This design was run with modified .lib files in place of the original ASAP7 PDK's. Gate delays, capacitances and power were changed (see the excerpt below), so these are not the results of the original ASAP7. The PDK's .lef, .gds and wire RC files are unchanged.

## src/rtl/st_delimiter_extractor.sv

```systemverilog
// Strips SOP/EOP delimiter words out of an Avalon-ST stream and forwards only data words.
// Each delimiter is queued with its type and the frame's data-word count for software to read.
module st_delimiter_extractor #(
  parameter int WIDTH     = 8,
  parameter int DEPTH     = 4,
  parameter int CNT_WIDTH = 16
) (
  input  logic                 clock,
  input  logic                 reset_n,
  output logic                 in_ready,
  input  logic                 in_valid,
  input  logic [WIDTH-1:0]     in_data,
  input  logic                 in_sop,
  input  logic                 in_eop,
  input  logic                 out_ready,
  output logic                 out_valid,
  output logic [WIDTH-1:0]     out_data,
  input  logic                 delim_read,
  output logic                 delim_waitrequest,
  output logic [WIDTH-1:0]     delim_readdata,
  output logic                 delim_is_eop,
  output logic [CNT_WIDTH-1:0] delim_count,
  output logic                 proto_err,
  input  logic                 err_clear,
  output logic                 dbg_inside
);

  localparam int AW = (DEPTH > 1) ? $clog2(DEPTH) : 1;
  localparam logic [AW:0] FULL_OCC = (AW+1)'(DEPTH);

  typedef enum logic {
    OUTSIDE = 1'b0,
    INSIDE  = 1'b1
  } state_e;

  state_e               state_q, state_d;
  logic [CNT_WIDTH-1:0] cnt_q, cnt_d;
  logic                 err_q, err_d;
  logic                 err_set;

  logic                 out_valid_q, out_valid_d;
  logic [WIDTH-1:0]     out_data_q, out_data_d;

  logic [WIDTH-1:0]     mem_data_q [DEPTH];
  logic                 mem_eop_q  [DEPTH];
  logic [CNT_WIDTH-1:0] mem_cnt_q  [DEPTH];
  logic [AW-1:0]        rd_ptr_q, wr_ptr_q;
  logic [AW:0]          occ_q;

  logic                 fifo_full, fifo_empty;
  logic                 accept, acc_sop, acc_eop, acc_data;
  logic                 push, pop;
  logic [CNT_WIDTH-1:0] push_cnt;

  // Handshakes: a transfer happens on any edge where valid and ready are both 1;
  // ready never looks at valid, and a delim_read is honoured only while waitrequest is 0.
  assign fifo_full  = (occ_q == FULL_OCC);
  assign fifo_empty = (occ_q == '0);
  assign in_ready   = reset_n & (~out_valid_q | out_ready) & ~fifo_full;
  assign accept     = in_valid & in_ready;
  assign acc_eop    = accept & in_eop;
  assign acc_sop    = accept & in_sop & ~in_eop;
  assign acc_data   = accept & ~in_sop & ~in_eop;
  assign push       = acc_sop | acc_eop;

  assign delim_waitrequest = fifo_empty | ~reset_n;
  assign pop               = delim_read & ~delim_waitrequest;

  assign delim_readdata = fifo_empty ? '0   : mem_data_q[rd_ptr_q];
  assign delim_is_eop   = fifo_empty ? 1'b0 : mem_eop_q[rd_ptr_q];
  assign delim_count    = fifo_empty ? '0   : mem_cnt_q[rd_ptr_q];

  assign out_valid  = out_valid_q;
  assign out_data   = out_data_q;
  assign proto_err  = err_q;
  assign dbg_inside = (state_q == INSIDE);

  always_ff @(posedge clock) begin
    if (!reset_n) begin
      state_q <= OUTSIDE;
      cnt_q   <= '0;
      err_q   <= 1'b0;
    end else begin
      state_q <= state_d;
      cnt_q   <= cnt_d;
      err_q   <= err_d;
    end
  end

  always_comb begin
    state_d = state_q;
    case (state_q)
      OUTSIDE: if (acc_sop) state_d = INSIDE;
      INSIDE:  if (acc_eop) state_d = OUTSIDE;
      default: state_d = OUTSIDE;
    endcase
  end

  always_comb begin
    cnt_d    = cnt_q;
    push_cnt = '0;
    err_set  = 1'b0;
    case (state_q)
      OUTSIDE: begin
        if (acc_sop) cnt_d = '0;
        if (acc_eop) err_set = 1'b1;
      end
      INSIDE: begin
        if (acc_data && (cnt_q != '1)) cnt_d = cnt_q + CNT_WIDTH'(1);
        if (acc_sop) begin
          cnt_d   = '0;
          err_set = 1'b1;
        end
        if (acc_eop) push_cnt = cnt_q;
      end
      default: ;
    endcase
    // A word flagged both SOP and EOP is handled as EOP but is always an error.
    if (accept && in_sop && in_eop) err_set = 1'b1;
    err_d = err_set ? 1'b1 : (err_clear ? 1'b0 : err_q);
  end

  always_comb begin
    out_valid_d = out_valid_q;
    out_data_d  = out_data_q;
    if (out_ready) out_valid_d = 1'b0;
    if (acc_data) begin
      out_valid_d = 1'b1;
      out_data_d  = in_data;
    end
  end

  always_ff @(posedge clock) begin
    if (!reset_n) begin
      out_valid_q <= 1'b0;
      out_data_q  <= '0;
    end else begin
      out_valid_q <= out_valid_d;
      out_data_q  <= out_data_d;
    end
  end

  always_ff @(posedge clock) begin
    if (push) begin
      mem_data_q[wr_ptr_q] <= in_data;
      mem_eop_q[wr_ptr_q]  <= in_eop;
      mem_cnt_q[wr_ptr_q]  <= push_cnt;
    end
  end

  always_ff @(posedge clock) begin
    if (!reset_n) begin
      rd_ptr_q <= '0;
      wr_ptr_q <= '0;
      occ_q    <= '0;
    end else begin
      if (push) wr_ptr_q <= wr_ptr_q + AW'(1);
      if (pop)  rd_ptr_q <= rd_ptr_q + AW'(1);
      case ({push, pop})
        2'b10:   occ_q <= occ_q + (AW+1)'(1);
        2'b01:   occ_q <= occ_q - (AW+1)'(1);
        default: ;
      endcase
    end
  end

endmodule

```

## config.mk

```make
export PLATFORM = asap7
export DESIGN_NAME = st_delimiter_extractor
export DESIGN_NICKNAME = d
export VERILOG_FILES = /design/src/rtl/st_delimiter_extractor.sv
export SDC_FILE = /design/constraint.sdc
export NUM_CORES = 1
export LEC_CHECK = 0
export BUFFER_PORTS_ARGS = -buffer_cell BUFx2_ASAP7_75t_R
export CORE_UTILIZATION = 50
export CORNER = TC
export DETAILED_ROUTE_END_ITERATION = 7
export PLACE_DENSITY = 0.7
export SYNTH_ARGS = -nofsm -noshare
export SYNTH_HDL_FRONTEND = slang
export SYNTH_SLANG_ARGS = --single-unit
export TC_NLDM_LIB_FILES = /design/modified/asap7sc7p5t_AO_RVT_TT_nldm_211120.lib /design/modified/asap7sc7p5t_INVBUF_RVT_TT_nldm_220122.lib /design/modified/asap7sc7p5t_OA_RVT_TT_nldm_211120.lib /design/modified/asap7sc7p5t_SIMPLE_RVT_TT_nldm_211120.lib /design/modified/asap7sc7p5t_SEQ_RVT_TT_nldm_220123.lib
```

## constraint.sdc

```tcl
# times in ps, capacitances in fF
create_clock -name clock -period 640 [get_ports clock]
set_clock_uncertainty 20 [all_clocks]
set_input_delay 32 -clock clock [delete_from_list [all_inputs] [get_ports clock]]
set_output_delay 32 -clock clock [all_outputs]
set_load 1 [all_outputs]
```

## asap7_excerpts/config.mk

```make
# Some lines of asap7/config.mk
# A value set with ?= is a default, which the design's own settings replace.
export DONT_USE_CELLS          = *x1p*_ASAP7* *xp*_ASAP7*
export DONT_USE_CELLS          += SDF* ICG*
export MIN_ROUTING_LAYER       ?= M2
export MIN_CLK_ROUTING_LAYER   ?= M4
export MAX_ROUTING_LAYER       ?= M7
```

## asap7_excerpts/tech.lef

```lef
# Some lines of asap7/lef/asap7_tech_1x_201209.lef
LAYER M1
  TYPE ROUTING ;
  DIRECTION VERTICAL ;
  PITCH 0.036 ;
  WIDTH 0.018 ;
END M1
LAYER M2
  TYPE ROUTING ;
  DIRECTION HORIZONTAL ;
  WIDTH 0.018 ;
  PITCH 0.045 0.036 ;
END M2
LAYER M3
  TYPE ROUTING ;
  DIRECTION VERTICAL ;
  PITCH 0.036 ;
  WIDTH 0.018 ;
END M3
LAYER M4
  TYPE ROUTING ;
  DIRECTION HORIZONTAL ;
  PITCH 0.048 ;
  WIDTH 0.024 ;
END M4
LAYER M5
  TYPE ROUTING ;
  DIRECTION VERTICAL ;
  PITCH 0.048 ;
  WIDTH 0.024 ;
END M5
LAYER M6
  TYPE ROUTING ;
  DIRECTION HORIZONTAL ;
  PITCH 0.064 ;
  WIDTH 0.032 ;
END M6
LAYER M7
  TYPE ROUTING ;
  DIRECTION VERTICAL ;
  PITCH 0.064 ;
  WIDTH 0.032 ;
  TYPE ROUTING ;
  DIRECTION VERTICAL ;
END M7
# Some lines of asap7/lef/asap7sc7p5t_28_R_1x_220121a.lef
SITE asap7sc7p5t
  CLASS CORE ;
  SIZE 0.054 BY 0.270 ;
END asap7sc7p5t
```

## asap7_excerpts/setRC.tcl

```tcl
# Some lines of asap7/setRC.tcl
# kohm/um and fF/um, for estimates until the routed wires are extracted.
set_layer_rc -layer M2 -resistance 4.62311E-02 -capacitance 1.84542E-01
set_layer_rc -layer M3 -resistance 3.63251E-02 -capacitance 1.53955E-01
set_layer_rc -layer M4 -resistance 2.03083E-02 -capacitance 1.89434E-01
set_layer_rc -layer M5 -resistance 1.93005E-02 -capacitance 1.71593E-01
set_layer_rc -layer M6 -resistance 1.18619E-02 -capacitance 1.76146E-01
set_layer_rc -layer M7 -resistance 1.25311E-02 -capacitance 1.47030E-01
set_wire_rc -signal -resistance 3.23151E-02 -capacitance 1.73323E-01
set_wire_rc -clock -resistance 5.13971E-02 -capacitance 1.44549E-01
```

## asap7_excerpts/modified/cells.lib

```liberty
/* modified .lib: these are not the original PDK's values */
/* An excerpt, not the whole library; the values are the modified ones that the flow read. It holds,
   for a selection of cell families, the type with the most total area after synthesis of run 1.
   Some cells of the worst setup path after synthesis of run 1 are included. Some of that path's
   arcs have their delay table, with only the index points near the path's slews and loads. The
   other tables are samples, cut to their first index points. All files have the units and
   conditions of the first. Other cells, attributes and tables are omitted. */
/* /design/modified/asap7sc7p5t_AO_RVT_TT_nldm_211120.lib (modified) */
library (asap7sc7p5t_AO_RVT_TT_nldm_211120) {
  delay_model : table_lookup;
  capacitive_load_unit (1,ff);
  leakage_power_unit : "1pW";
  time_unit : "1ps";
  voltage_unit : "1V";
  nom_voltage : 0.7;
  lu_table_template (delay_template_7x7_x1) {
    variable_1 : input_net_transition;
    variable_2 : total_output_net_capacitance;
  }
  cell (AO21x1_ASAP7_75t_R) {
    area : 0.08748;
    leakage_power () {
      value : 99.4931;
    }
    pin (Y) {
      direction : output;
      function : "(A1 * A2) + (B)";
      max_capacitance : 46.08;
      timing () {
        related_pin : "A1";
        timing_sense : positive_unate;
        timing_type : combinational;
        cell_rise (delay_template_7x7_x1) {
          index_1 ("5, 10");
          index_2 ("0.72, 1.44");
          values ( \
            "18.8479, 22.5473", \
            "20.1003, 23.7979" \
          );
        }
      }
    }
    pin (A1) {
      direction : input;
      capacitance : 0.44482;
    }
    pin (A2) {
      direction : input;
      capacitance : 0.456016;
    }
    pin (B) {
      direction : input;
      capacitance : 0.45659;
    }
  }
}
/* /design/modified/asap7sc7p5t_INVBUF_RVT_TT_nldm_220122.lib (modified) */
library (asap7sc7p5t_INVBUF_RVT_TT_nldm_211120) {
  lu_table_template (delay_template_7x7_x1) {
    variable_1 : input_net_transition;
    variable_2 : total_output_net_capacitance;
  }
  cell (BUFx2_ASAP7_75t_R) {
    area : 0.0729;
    leakage_power () {
      value : 143.247;
    }
    pin (Y) {
      direction : output;
      function : "A";
      max_capacitance : 92.16;
    }
    pin (A) {
      direction : input;
      capacitance : 0.480851;
    }
  }
  cell (BUFx6f_ASAP7_75t_R) {
    area : 0.1458;
    pin (Y) {
      direction : output;
      function : "A";
      max_capacitance : 184.32;
      timing () {
        related_pin : "A";
        timing_sense : positive_unate;
        timing_type : combinational;
        cell_fall (delay_template_7x7_x1) {
          index_1 ("5, 10, 20, 40");
          index_2 ("2.88, 5.76");
          values ( \
            "18.8684, 21.5441", \
            "21.0461, 23.7241", \
            "25.2999, 27.9399", \
            "32.4557, 35.2267" \
          );
        }
      }
    }
    pin (A) {
      direction : input;
      capacitance : 1.08258;
    }
  }
  cell (INVx1_ASAP7_75t_R) {
    area : 0.04374;
    leakage_power () {
      value : 54.2283;
    }
    pin (Y) {
      direction : output;
      function : "!A";
      max_capacitance : 46.08;
      timing () {
        related_pin : "A";
        timing_sense : negative_unate;
        timing_type : combinational;
        cell_rise (delay_template_7x7_x1) {
          index_1 ("5, 10");
          index_2 ("0.72, 1.44");
          values ( \
            "6.83808, 9.74284", \
            "8.61237, 11.4997" \
          );
        }
      }
    }
    pin (A) {
      direction : input;
      capacitance : 0.545537;
    }
  }
}
/* /design/modified/asap7sc7p5t_OA_RVT_TT_nldm_211120.lib (modified) */
library (asap7sc7p5t_OA_RVT_TT_nldm_211120) {
  lu_table_template (delay_template_7x7_x1) {
    variable_1 : input_net_transition;
    variable_2 : total_output_net_capacitance;
  }
  power_lut_template (power_template_7x7_x1) {
    variable_1 : input_transition_time;
    variable_2 : total_output_net_capacitance;
  }
  cell (OA211x2_ASAP7_75t_R) {
    area : 0.11664;
    pin (Y) {
      direction : output;
      function : "(A1 * B * C) + (A2 * B * C)";
      max_capacitance : 92.16;
      timing () {
        related_pin : "A2";
        timing_sense : positive_unate;
        timing_type : combinational;
        cell_fall (delay_template_7x7_x1) {
          index_1 ("10, 20");
          index_2 ("1.44, 2.88");
          values ( \
            "46.0418, 51.5838", \
            "50.1109, 55.6468" \
          );
        }
      }
    }
    pin (A1) {
      direction : input;
      capacitance : 0.405116;
    }
    pin (A2) {
      direction : input;
      capacitance : 0.429034;
    }
    pin (B) {
      direction : input;
      capacitance : 0.326864;
    }
    pin (C) {
      direction : input;
      capacitance : 0.335697;
    }
  }
  cell (OAI21x1_ASAP7_75t_R) {
    area : 0.11664;
    leakage_power () {
      value : 177.908;
    }
    pin (Y) {
      direction : output;
      function : "(!A1 * !A2) + (!B)";
      max_capacitance : 46.08;
      internal_power () {
        related_pin : "B";
        when : "(!A1 * A2)";
        rise_power (power_template_7x7_x1) {
          index_1 ("5, 10, 20");
          index_2 ("0.72, 1.44");
          values ( \
            "0.326415, 0.329921", \
            "0.316908, 0.323257", \
            "0.312776, 0.314631" \
          );
        }
      }
    }
    pin (A1) {
      direction : input;
      capacitance : 0.923292;
    }
    pin (A2) {
      direction : input;
      capacitance : 0.790573;
    }
    pin (B) {
      direction : input;
      capacitance : 1.03807;
    }
  }
}
/* /design/modified/asap7sc7p5t_SIMPLE_RVT_TT_nldm_211120.lib (modified) */
library (asap7sc7p5t_SIMPLE_RVT_TT_nldm_211120) {
  lu_table_template (delay_template_7x7_x1) {
    variable_1 : input_net_transition;
    variable_2 : total_output_net_capacitance;
  }
  power_lut_template (power_template_7x7_x1) {
    variable_1 : input_transition_time;
    variable_2 : total_output_net_capacitance;
  }
  cell (AND2x2_ASAP7_75t_R) {
    area : 0.08748;
    leakage_power () {
      value : 133.31;
    }
    pin (Y) {
      direction : output;
      function : "(A * B)";
      max_capacitance : 92.16;
      timing () {
        related_pin : "A";
        timing_sense : positive_unate;
        timing_type : combinational;
        cell_rise (delay_template_7x7_x1) {
          index_1 ("5, 10");
          index_2 ("1.44, 2.88");
          values ( \
            "23.5459, 27.8878", \
            "25.0136, 29.3424" \
          );
        }
      }
    }
    pin (A) {
      direction : input;
      capacitance : 0.454326;
    }
    pin (B) {
      direction : input;
      capacitance : 0.494743;
    }
  }
  cell (NAND2x1_ASAP7_75t_R) {
    area : 0.08748;
    leakage_power () {
      value : 67.5143;
    }
    pin (Y) {
      direction : output;
      function : "(!A) + (!B)";
      max_capacitance : 46.08;
      timing () {
        related_pin : "A";
        timing_sense : negative_unate;
        timing_type : combinational;
        cell_rise (delay_template_7x7_x1) {
          index_1 ("5, 10");
          index_2 ("0.72, 1.44, 2.88");
          values ( \
            "7.8866, 10.1394, 14.5333", \
            "9.1903, 11.517, 15.8963" \
          );
        }
      }
      internal_power () {
        related_pin : "B";
        rise_power (power_template_7x7_x1) {
          index_1 ("5, 10");
          index_2 ("0.72, 1.44");
          values ( \
            "0.186139, 0.193544", \
            "0.178816, 0.184618" \
          );
        }
      }
    }
    pin (A) {
      direction : input;
      capacitance : 0.881263;
    }
    pin (B) {
      direction : input;
      capacitance : 0.881395;
    }
  }
  cell (NOR2x1_ASAP7_75t_R) {
    area : 0.08748;
    leakage_power () {
      value : 100.937;
    }
    pin (Y) {
      direction : output;
      function : "(!A * !B)";
      max_capacitance : 46.08;
      timing () {
        related_pin : "A";
        timing_sense : negative_unate;
        timing_type : combinational;
        cell_rise (delay_template_7x7_x1) {
          index_1 ("5, 10");
          index_2 ("0.72, 1.44, 2.88");
          values ( \
            "11.5852, 15.0874, 21.9867", \
            "13.4621, 16.9919, 23.9271" \
          );
        }
      }
    }
    pin (A) {
      direction : input;
      capacitance : 0.921251;
    }
    pin (B) {
      direction : input;
      capacitance : 0.935806;
    }
  }
  cell (OR3x1_ASAP7_75t_R) {
    area : 0.08748;
    leakage_power () {
      value : 62.2355;
    }
    pin (Y) {
      direction : output;
      function : "(A) + (B) + (C)";
      max_capacitance : 46.08;
    }
    pin (A) {
      direction : input;
      capacitance : 0.579679;
    }
    pin (B) {
      direction : input;
      capacitance : 0.542001;
    }
    pin (C) {
      direction : input;
      capacitance : 0.542281;
    }
  }
  cell (OR4x1_ASAP7_75t_R) {
    area : 0.10206;
    pin (Y) {
      direction : output;
      function : "(A) + (B) + (C) + (D)";
      max_capacitance : 46.08;
      timing () {
        related_pin : "C";
        timing_sense : positive_unate;
        timing_type : combinational;
        cell_fall (delay_template_7x7_x1) {
          index_1 ("10, 20");
          index_2 ("1.44, 2.88");
          values ( \
            "55.0644, 63.9175", \
            "57.7937, 66.6228" \
          );
        }
      }
    }
    pin (A) {
      direction : input;
      capacitance : 0.584252;
    }
    pin (B) {
      direction : input;
      capacitance : 0.540818;
    }
    pin (C) {
      direction : input;
      capacitance : 0.536821;
    }
    pin (D) {
      direction : input;
      capacitance : 0.555887;
    }
  }
  cell (OR5x1_ASAP7_75t_R) {
    area : 0.11664;
    pin (Y) {
      direction : output;
      function : "(A) + (B) + (C) + (D) + (E)";
      max_capacitance : 46.08;
      timing () {
        related_pin : "E";
        timing_sense : positive_unate;
        timing_type : combinational;
        cell_fall (delay_template_7x7_x1) {
          index_1 ("20, 40");
          index_2 ("0.72, 1.44");
          values ( \
            "64.8758, 70.9408", \
            "69.2048, 75.2882" \
          );
        }
      }
    }
    pin (A) {
      direction : input;
      capacitance : 0.506328;
    }
    pin (B) {
      direction : input;
      capacitance : 0.460274;
    }
    pin (C) {
      direction : input;
      capacitance : 0.458646;
    }
    pin (D) {
      direction : input;
      capacitance : 0.459263;
    }
    pin (E) {
      direction : input;
      capacitance : 0.495825;
    }
  }
  cell (XNOR2x2_ASAP7_75t_R) {
    area : 0.16038;
    leakage_power () {
      value : 272.018;
    }
    pin (Y) {
      direction : output;
      function : "(A * B) + (!A * !B)";
      max_capacitance : 92.16;
      timing () {
        related_pin : "A";
        timing_sense : positive_unate;
        timing_type : combinational;
        when : "B";
        cell_rise (delay_template_7x7_x1) {
          index_1 ("5, 10");
          index_2 ("1.44, 2.88, 5.76");
          values ( \
            "22.3441, 26.115, 32.5908", \
            "23.5222, 27.2926, 33.7697" \
          );
        }
      }
    }
    pin (A) {
      direction : input;
      capacitance : 0.992108;
    }
    pin (B) {
      direction : input;
      capacitance : 0.959155;
    }
  }
}
/* /design/modified/asap7sc7p5t_SEQ_RVT_TT_nldm_220123.lib (modified) */
library (asap7sc7p5t_SEQ_RVT_TT_nldm_220123) {
  lu_table_template (delay_template_7x7) {
    variable_1 : input_net_transition;
    variable_2 : total_output_net_capacitance;
  }
  power_lut_template (passive_power_template_7x1) {
    variable_1 : input_transition_time;
  }
  cell (DFFHQNx1_ASAP7_75t_R) {
    area : 0.2916;
    leakage_power () {
      value : 303.253;
    }
    pin (QN) {
      direction : output;
      function : "IQN";
      max_capacitance : 46.08;
      timing () {
        related_pin : "CLK";
        timing_sense : non_unate;
        timing_type : rising_edge;
        cell_fall (delay_template_7x7) {
          index_1 ("5, 10, 20");
          index_2 ("0.72, 1.44");
          values ( \
            "37.6791, 42.0222", \
            "39.1223, 43.4642", \
            "41.8376, 46.1807" \
          );
        }
      }
    }
    pin (CLK) {
      direction : input;
      capacitance : 0.394031;
      internal_power () {
        when : "(!D * !QN)";
        fall_power (passive_power_template_7x1) {
          index_1 ("5, 10");
          values ( \
            "0.556622, 0.553293" \
          );
        }
      }
    }
    pin (D) {
      direction : input;
      capacitance : 0.463822;
    }
    ff (IQN,IQNN) {
      clocked_on : "CLK";
      next_state : "!D";
    }
  }
}
```

The following results are with the modified .lib, not the original.
# After elaboration in Yosys (flattened, before gate mapping)
# Memory sizes are Yosys's and may differ from the RTL's. A register that Yosys moved wholly into a read port is not among the register bits.
# Index checks and enable logic that the tools add are counted.
# classes
add_sub_neg	5
eq_ne	6
n_mux	28
n_bitwise	19
n_reduce_logical	8
# op_table
op	count
two-way mux 16 bit	6
one-hot mux 16 bit (2 select lines)	1
adder 16 x 1 -> 16 bit, second input constant	1
inequality test 16 bit, second input constant	1
two-way mux 2 bit	6
two-way mux 1 bit	11
AND 1 bit	9
two-way mux 8 bit	1
inverter 1 bit	7
one-hot mux 3 bit (2 select lines)	1
nonzero test 2 bit	3
adder 2 x 1 -> 2 bit, second input constant	2
one-hot mux 1 bit (2 select lines)	2
adder 3 x 1 -> 3 bit, second input constant	1
equality test 3 bit, second input constant	1
logical AND 1 bit	3
zero test 3 bit	1
inequality test 3 x 1 -> 1 bit, second input constant	1
OR 1 bit	3
subtractor 3 x 1 -> 3 bit, second input constant	1
equality test 2 x 1 -> 1 bit, second input constant	1
equality test 2 bit, second input constant	1
inequality test 2 bit, second input constant	1
AND reduction 2 bit	1
# word_totals
regBits	34
mem_bits_rw	100
input_bits	16
word_cells	77
mem_count	3
# mem_list
memory	words	word_bits	rd	rd_clocked_by_memory_dff	wr	line_no	text
mem_cnt_q	4	16	1	1	1	46	logic [CNT_WIDTH-1:0] mem_cnt_q [DEPTH];
mem_data_q	4	8	1	1	1	44	logic [WIDTH-1:0] mem_data_q [DEPTH];
mem_eop_q	4	1	1	1	1	45	logic mem_eop_q [DEPTH];

# Logic depth before layout (Yosys ltp)
# Gate-level depths: netlist of run 1.
# depth
depth_word	11
mapped_depth	10

# Worst setup path before layout of run 1
# OpenSTA, ideal clock, no wires.
# synth_path
kind	register to register
startpoint	register cnt_q[13]
endpoint	register cnt_q[12]
setup_time_ps	4.3
t_arrival_ps	411.5
t_required_ps	615.7
path_slack_ps	204.2
path_stages_with_launch	10
path_buffers	3
synth_period_minus_slack_ps	435.8
cell_sequence	DFFHQNx1 -> BUFx6f -> OR4x1 -> OR5x1 -> OA211x2 -> BUFx6f -> OAI21x1 -> OAI21x1 -> OA211x2 -> BUFx6f
# synth_via
elab_chain_len	4
# synth_rtl
item	line_no	text
from (decl)	37	logic [CNT_WIDTH-1:0] cnt_q, cnt_d;
from (signal assigned)	85	cnt_q <= cnt_d;
inequality test 16 bit	109	if (acc_data && (cnt_q != '1)) cnt_d = cnt_q + CNT_WIDTH'(1);
logical AND 1 bit	109	
inequality test 3 x 1 -> 1 bit (no line)	-	
AND reduction 2 bit (no line)	-	
# Every way passes these cells.
# A chain may end at the register's enable or synchronous reset.

# The excerpt's cells in the synthesized netlist of run 1
# synth_cells_by_type
cell_type	count	area_um2
DFFHQNx1	136	39.658
OAI21x1	72	8.398
OA211x2	71	8.281
NAND2x1	83	7.261
OR3x1	68	5.949
BUFx2	66	4.811
INVx1	78	3.412
AO21x1	15	1.312
AND2x2	14	1.225
NOR2x1	14	1.225
BUFx6f	7	1.021
XNOR2x2	3	0.481
OR5x1	1	0.117
OR4x1	1	0.102
other types (14)	120	11.999
total	749	95.251

# Cell delays on the worst setup path before layout of run 1
# OpenSTA, ideal clock, no wires.
# synth_launch
kind	register to register
launch_clock_arrival_ps	0.0
# synth_path_arcs
cell_type	arc	edge_in_out	input_slew_ps	output_load_fF	arc_delay_ps
DFFHQNx1	CLK->QN	rise->fall	0.0	1.08	38.4
BUFx6f	A->Y	fall->fall	18.1	4.43	25.9
OR4x1	C->Y	fall->fall	11.7	1.81	57.8
OR5x1	E->Y	fall->fall	29.1	0.43	64.4
OA211x2	A2->Y	fall->fall	18.7	1.08	48.2
BUFx6f	A->Y	fall->fall	20.1	5.09	27.4
OAI21x1	A1->Y	fall->rise	12.6	5.96	46.5
OAI21x1	A2->Y	rise->fall	83.0	0.32	22.3
OA211x2	B->Y	fall->fall	25.0	1.08	57.4
BUFx6f	A->Y	fall->fall	20.1	0.46	23.1
# synth_capture
t_arrival_ps	411.5
t_required_ps	615.7
path_slack_ps	204.2

The following results are with the modified .lib, not the original.
==> metrics.txt, run 1 <==
max incr delay on CP=~110 ps; row count=50; Fin. Hold Viols=0; first-pass GRT wire length=2.88 mm; leading cell type in the layout, fill and taps excluded=DFFHQNx1; clock sink count=around 140; DR vias/cell=roughly 7; GR Layer Usage M3=17.8%; clk buf depth=2; highest-count cells in the layout ignoring fill and taps=DFFHQNx1, BUFx2, NAND2x1; I/O Buffers=53; GRT Util Overall=about 9.0%; post-route ant nets=0; largest net degree at the start of global routing=63; worst vdd ir=~1.6 mV; Placeable Area=186 µm²; DR vias=6454; setup_tns=0 ps; slowest stage cell, crit path=OA211x2; share of layout cells above drive strength 1=between 30% and 40%; GR Util M2=21.1%; CTS tree=built; busiest grt layer=M2; Avg Inst Size Synth=around 0.13 µm²; maxcap violations=0; Post-Syn Area=around 95 µm²; CP max FO=26; M4 usage=2.59%; Detailed Route WL=1.80 mm; slew margin rel.=approximately a quarter; HP Class=in -> reg; Util after Layout=a little under three fifths; Initial Utilization=51.2%; register bit count reported by yosys=136; worst skew pair latency=~98 ps; sequential area share after synthesis=41.6%; diode count=0; post-DP HPWL=1.13 mm; worst path required time=588 ps; count of cell types in the netlist=28; Final GP Congestion=0.539; Crit Path Category=reg -> out; Worst-path clk slew=16 ps; CTS resizes=0; CP cell instances=INVx1, OA211x2, OA21x2, BUFx2; DR iter-0 viols=between 150 and 200; area of the multi-input gates=roughly 46 µm²; vias in the first global route=6003; Tcrit/Tclk final=between 80% and 90%; total die area=~250 µm²; status=complete, no violations; Setup Viol. Count Final=0; area delta synth->final=9.83%; CTS Root Cell=BUFx4; drt drc=0; Reg area=~40 µm²; DR pass1 iterations=4; post-synthesis cell count=about 750; final instance area=about 100 µm²; Synth Net Count=approximately 770; worst-margin pin slew=roughly 240 ps; crit path time final=531 ps; PwrDens=slightly below 6000 mW/mm²; TritonCTS buffer count=17; maximum clock frequency=1.88 GHz; Startpoint Class=flip-flop; CP Data Arrival Time=around 480 ps; number of H-tree levels=4; Die Wd=between 15 and 20 µm; Max Slew Vio Count=0; area post-placement=96.0 µm²; unrepaired setup endpoints after global routing=false; CP endpoint kind=primary output; Ys Warns=1; I/O pin cnt=between 50 and 60; post-DR wirelength/cell=2.00 µm; Filler cells=around 950; Net count, final=roughly 800; Die Height=approximately 16 µm; Static Leak=around 0.12 µW; global route overflow=0
## registers in the layout, summed over array words and instances (netlist names), named ones only
| signal | cells |
|---|---|
| cnt_q | 16 |
| occ_q | 3 |
| out_valid | 1 |
| out_data | 8 |
| mem_eop_q | 4 |
| wr_ptr_q | 2 |
| mem_cnt_q | 64 |
| proto_err | 1 |
| mem_data_q | 32 |
| rd_ptr_q | 2 |
| dbg_inside | 1 |
## cell type report
| type | count | area share, % |
|---|---|---|
| clock buffers | 29 | 5.07 |
| clock inverters | 3 | 0.237 |
| inverters | 78 | 3.26 |
| multi-input cells | 455 | 43.7 |
| flip-flops and latches | 136 | 37.9 |
| well taps | 100 | 2.79 |
| repair buffers | 99 | 7.01 |
## repair_timing
action | in CTS | in global routing
hold buffers | 38 | 4
setup buffers | 0 | 0
endpoints found under the hold margin | 58 | 10
## metal layers
| metal | wire (µm) | part of all wire, % |
|---|---|---|
| M2 | 733 | 41 |
| M3 | 873 | 49 |
| M4 | 148 | 8.2 |
| M5 | 43 | 2.4 |
| M6 | 0 | 0 |
| M7 | 0 | 0 |
## worst paths after layout
check                   startpoint  cells after the start  slack (ps)          endpoint
hold reg to reg   mem_cnt_q[3][14]                      1          27  mem_cnt_q[3][14]
setup reg to reg         cnt_q[12]                      6         174          cnt_q[9]
setup / recovery         flip-flop                      4         109   delim_count[15]
hold / removal          in_data[3]                      4           4  mem_data_q[0][3]
## worst max-delay path, delay by kind of cell, from the launching register on
family | cells | cell delay (ps)
AOI/OAI and AO/OA | 2 | 149
buffers and inverters | 2 | 128
DFF | 1 | 99
## logic make-up (layout without fill, tap and decap cells)
logic type	Yosys count	count (layout)	synth area share, %
AO/OA/AOI/OAI	227	227	26.3
AND/OR/NAND/NOR	223	223	20.8
buffers and inverters	158	209	10.4
flip-flops	136	136	41.6
XOR/XNOR	5	5	0.842
## cells in the mapped netlist, drive strengths merged
cell | instances | area (µm²)
AND4 | 3 | 0.321
OR4 | 3 | 0.335
OR2 | 24 | 2.22
OA21 | 67 | 6.84
AOI21 | 1 | 0.117
NOR2 | 14 | 1.22
NAND3 | 1 | 0.160
BUF | 80 | 6.46
OR3 | 68 | 5.95
NAND2 | 83 | 7.26
OAI21 | 72 | 8.40
AO32 | 1 | 0.117
XNOR2 | 3 | 0.481
DFFHQN | 136 | 39.7
AO21 | 15 | 1.31
XOR2 | 2 | 0.321
INV | 78 | 3.41
OA211 | 71 | 8.28
AND3 | 12 | 1.05
OR5 | 1 | 0.117
AND2 | 14 | 1.22
## power breakdown
group / internal, µW / switching (µW) / total, µW
Sequential: 297 / 23.6 / 321
Combinational: 57.4 / 39.2 / 96.7
Clock: 110 / 85.2 / 195
## metrics by stage
| stage | cells | hold WS [ps] | setup slack, ps | power [µW] |
|---|---|---|---|---|
| after detailed placement | 826 | 27.0 | 164 | 422 |
| after global routing | 900 | 0.453 | 80.6 | 630 |
| after CTS | 896 | 0.0740 | 102 | 614 |
| after global placement | 826 | 26.5 | 171 | 420 |
| final | 900 | 3.51 | 109 | 612 |
| after floorplan | 749 | 23.5 | 204 | 407 |
No activity file was read; power rests on OpenSTA's default activity.
==> run 2: changes to the inputs <==
==> constraint.sdc (replaced) <==
# times in ps, capacitances in fF
create_clock -name clock -period 530 [get_ports clock]
set_clock_uncertainty 20 [all_clocks]
set_input_delay 26.5 -clock clock [delete_from_list [all_inputs] [get_ports clock]]
set_output_delay 26.5 -clock clock [all_outputs]
set_load 1 [all_outputs]
The following results are with the modified .lib, not the original.
==> metrics.txt, run 2 (synthesized netlist as in run 1, its figures left out) <==
highest-count cells in the layout ignoring fill and taps=DFFHQNx1, BUFx2, NAND2x1; post-DR wirelength/cell=between 2 and 2.5 µm; max FFs per register=64; worst vdd ir=around 1.9 mV; total die area=between 200 and 250 µm²; Worst Setup Slack, final=71.1 ps; Max Slew Vio Count=0; DR pass1 iterations=4; CP endpoint kind=primary output; DR vias/cell=between 7 and 8; largest net degree at the start of global routing=62; HP Class=in -> reg; global route overflow=0; CP Data Arrival Time=412 ps; Regs by FF count=mem_cnt_q: 64 flops, mem_data_q: 32 flops, cnt_q: 16 flops; CTS Root Cell=BUFx4; area of the multi-input gates=roughly 46 µm²; Final GP Congestion=around 0.55; Worst R2R Path Depth=6; total power=around 740 µW; drt drc=0; worst-margin pin slew=241 ps; Placeable Area=about 190 µm²; post-route ant nets=0; Reg area=39.7 µm²; slew margin rel.=between 20% and 30%; DR vias=6501; CP max FO=42; Startpoint Class=flip-flop; DR iter-0 viols=181; Tcrit/Tclk final=a little under 90%; hold depth=7; share of layout cells above drive strength 1=around two fifths; unrepaired setup endpoints after global routing=false; maximum clock frequency=between 2 and 2.5 GHz; Fin. Hold Viols=0; Reg with most FFs=mem_cnt_q; crit path time final=between 400 and 500 ps; PwrDens=around 7000 mW/mm²; Switching Share=25.2%; first-pass GRT wire length=2.98 mm; number of H-tree levels=4; CTS resizes=0; post-DP HPWL=1.16 mm; clk buf depth=2; Switch Pwr=roughly 190 µW; setup_tns=0 ps; Filler cells=between 900 and 1k; CP cell instances=BUFx3, NAND2x1, OA211x2, OA21x2, BUFx2; slowest stage cell, crit path=DFFHQNx2; Worst-path clk slew=18 ps; Internal=around 550 µW; worst path required time=between 400 and 500 ps; Detailed Route WL=roughly 1.8 mm; CTS tree=built; worst skew pair latency=between 90 and 100 ps; Die Wd=roughly 16 µm; vias in the first global route=6268; row count=50; Comb power frac=16.6%; clock network power share=roughly a third; Setup Viol. Count Final=0; I/O Buffers=53; Crit Path Category=reg -> out; area delta synth->final=11.4%; status=complete, no violations; Initial Utilization=between 50 and 60%; max incr delay on CP=about 110 ps; I/O pin cnt=54; sequential power share=between 50% and 60%; DP Worst Slack=approximately 77 ps; Die Height=15.8 µm; Net count, final=around 800; leading cell type in the layout, fill and taps excluded=DFFHQNx1; diode count=0; maxcap violations=0; GRT Util Overall=a little under a tenth; Static Leak=0.118 µW; clock sink count=136; TritonCTS buffer count=17
run 2: cell count changes in the layout (fill, tap and decap cells not counted):
cell and change:
INVx5 +1, BUFx10 -1, INVx4 +2, INVx3 +2
BUFx2 +8, BUFx6f +1, BUFx3 +8, BUFx8 -1
run 2: what timing repair did:
item / 4_1_cts / 5_1_grt
setup endpoints to repair: 0 / 0
hold endpoints to repair: 58 / 0
setup buffers: 0 / 0
hold buffers: 53 / 0
run 2: layer usage:
layer  wire (µm)  track usage (%)
M3           895             19.1
M2           753             21.5
M7             0                0
M6             0                0
M5            48             2.38
M4           144             2.46
run 2: worst max-delay path: cells and delay by family (launching register included):
kind            cells  cell delay [ps]
flops               1              105
buf+inv             2               97
simple gates        1                9
compound gates      2               85
run 2: area by class of cell:
cell class	instances	share of cell area, %
multi-input cells	455	43.1
clock inverters	8	0.632
clock buffers	24	4.44
repair buffers	119	8.47
inverters	78	3.22
flip-flops and latches	136	37.4
well taps	100	2.75
run 2: metrics by stage:
stage	std cells	instance area [µm²]	util (%)	hold slack (ps)
finish	920	106	57.1	5.45
global route	920	106	57.1	2.80
CTS	920	106	57.1	2.23
detailed placement	835	96.8	52.1	26.9
global placement	835	96.8	52.1	26.4
floorplan	749	95.3	-	18.0
run 2: path summary, 6_finish.rpt:
kind	from	end	slack (ps)
max reg2reg	cnt_q[11]	cnt_q[9]	71
max	flip-flop	delim_count[1]	71
min reg2reg	mem_cnt_q[2][3]	mem_cnt_q[2][3]	27
min	delim_read	occ_q[2]	5
run 2: power groups by stage:
stage | sequential, µW | combinational [µW] | clock, µW
3_3_place_gp | 394 | 113 | 0
3_5_place_dp | 395 | 115 | 0
2_1_floorplan | 392 | 99.3 | 0
4_1_cts | 385 | 123 | 235
6_report | 385 | 123 | 232
5_1_grt | 387 | 131 | 246
==> run 3: changes to the inputs <==
--- a/config.mk
+++ b/config.mk
@@ -8,6 +8,7 @@
 export BUFFER_PORTS_ARGS = -buffer_cell BUFx2_ASAP7_75t_R
 export CORE_UTILIZATION = 50
 export CORNER = TC
+export CTS_BUF_LIST = BUFx8_ASAP7_75t_R
 export DETAILED_ROUTE_END_ITERATION = 7
 export PLACE_DENSITY = 0.7
 export SYNTH_ARGS = -nofsm -noshare
The following results are with the modified .lib, not the original.
==> metrics.txt, run 3 (synthesized netlist as in run 1, its figures left out) <==
status=complete, no violations; DR vias/cell=7.13; post-DR wirelength/cell=about 2.0 µm; Post-CTS Setup Bufs=0; Die Height=between 15 and 20 µm; Setup Viol. Count Final=0; worst skew pair latency=about 75 ps; Placeable Area=186 µm²; largest net degree at the start of global routing=between 60 and 70; Startpoint Class=flip-flop; Final GP Congestion=0.546; Reg area=around 40 µm²; CP max FO=14; Worst-path clk slew=between 15 and 20 ps; post-DP HPWL=between 1 and 1.5 mm; GRT Util Overall=a little under a tenth; CP endpoint kind=flip-flop; I/O pin cnt=54; Worst Setup Slack, final=roughly 71 ps; clk buf depth=2; Fin. Hold Viols=0; unrepaired setup endpoints after global routing=false; worst path required time=573 ps; area delta synth->final=8.20%; DR iter-0 viols=roughly 170; total die area=between 200 and 250 µm²; maxcap violations=0; Static Leak=between 0.1 and 0.15 µW; worst vdd ir=1.83 mV; slew margin rel.=about a quarter; worst-margin pin slew=around 240 ps; row count=50; global route overflow=0; first-pass GRT wire length=2.93 mm; CTS Root Cell=BUFx8; share of layout cells above drive strength 1=between 30% and 40%; TritonCTS buffer count=17; Reg with most FFs=mem_cnt_q; PwrDens=between 6000 and 7000 mW/mm²; Detailed Route WL=about 1.8 mm; post-route ant nets=0; Net count, final=just under 800; CP Data Arrival Time=roughly 500 ps; crit path time final=459 ps; number of H-tree levels=4; leading cell type in the layout, fill and taps excluded=DFFHQNx1; diode count=0; setup_tns=0 ps; Tcrit/Tclk final=between 80% and 90%; DR pass1 iterations=4; Initial Utilization=about 51%; Crit Path Category=reg -> reg; Max Slew Vio Count=0; area of the multi-input gates=around 46 µm²; HP Class=in -> reg; Filler cells=959; highest-count cells in the layout ignoring fill and taps=DFFHQNx1, NAND2x1, INVx1, BUFx2, OAI21x1; Util after Layout=roughly 55%; max FFs per register=64; Die Wd=15.8 µm; I/O Buffers=53; clock sink count=~140; DR vias=6357; Regs by FF count=mem_cnt_q: 64 flops, mem_data_q: 32 flops, cnt_q: 16 flops; maximum clock frequency=approximately 2.2 GHz; CTS tree=built; DP Worst Slack=~77 ps; drt drc=0; vias in the first global route=just over 6k
[run 3: cell count changes in the layout (fill, tap and decap cells not counted), sizes merged]
cell / delta
INV: +4
BUF: -32
[run 3: metrics by stage]
step                power, µW  hold slack [ps]  std cells  instance area (µm²)
floorplan                 491             18.0        749                 95.3
global placement          507             26.4        835                 96.8
detailed placement        510             26.9        835                 96.8
CTS                       697           0.0128        890                  103
global route              717            0.105        892                  103
finish                    694             4.01        892                  103
[run 3: final timing paths]
path,start,to,slack [ps],depth (start not counted)
max,cnt_q[11],cnt_q[9],71,6
min,in_data[7],mem_data_q[1][7],4,3
min reg2reg,mem_cnt_q[2][3],mem_cnt_q[2][3],27,1
max reg2reg,cnt_q[11],cnt_q[9],71,6
[run 3: what timing repair did]
action / CTS / global route
hold endpoints to repair: 52 / 5
hold buffers: 23 / 2
gates resized for setup: 0 / 0
[run 3: worst max-delay path, stage by stage (launching register included)]
cell	delay, ps
DFFHQNx1	66
OR4x1	68
OR5x1	66
OA211x2	64
NOR2x1	69
OA21x2	59
OA21x2	31
[run 3: where the power goes]
part	leakage (µW)	switching, µW	total, µW	internal (µW)
sequential	0.0398	26.3	384	358
combinational	0.0673	48.7	117	68.3
clock	0.00604	104	193	88.3
total	0.113	179	694	515
[run 3: layout make-up]
cell class                      count  area share [%]
Clock buffer                       20            3.40
Clock inverter                     12           0.877
Inverter                           78            3.31
Multi-Input combinational cell    455            44.4
Sequential cell                   136            38.5
Tap cell                          100            2.83
Timing Repair Buffer               91            6.73
[run 3: layer usage]
metal / wire [µm] / GRT usage [%] / vias up / part of all wire [%]
M7: 0 / 0 / - / 0
M6: 0 / 0 / 0 / 0
M5: 36 / 2.05 / 2 / 2.0
M4: 147 / 2.70 / 47 / 8.1
M3: 874 / 18.5 / 308 / 48
M2: 746 / 21.6 / 3444 / 41
M1: - / - / 2556 / -
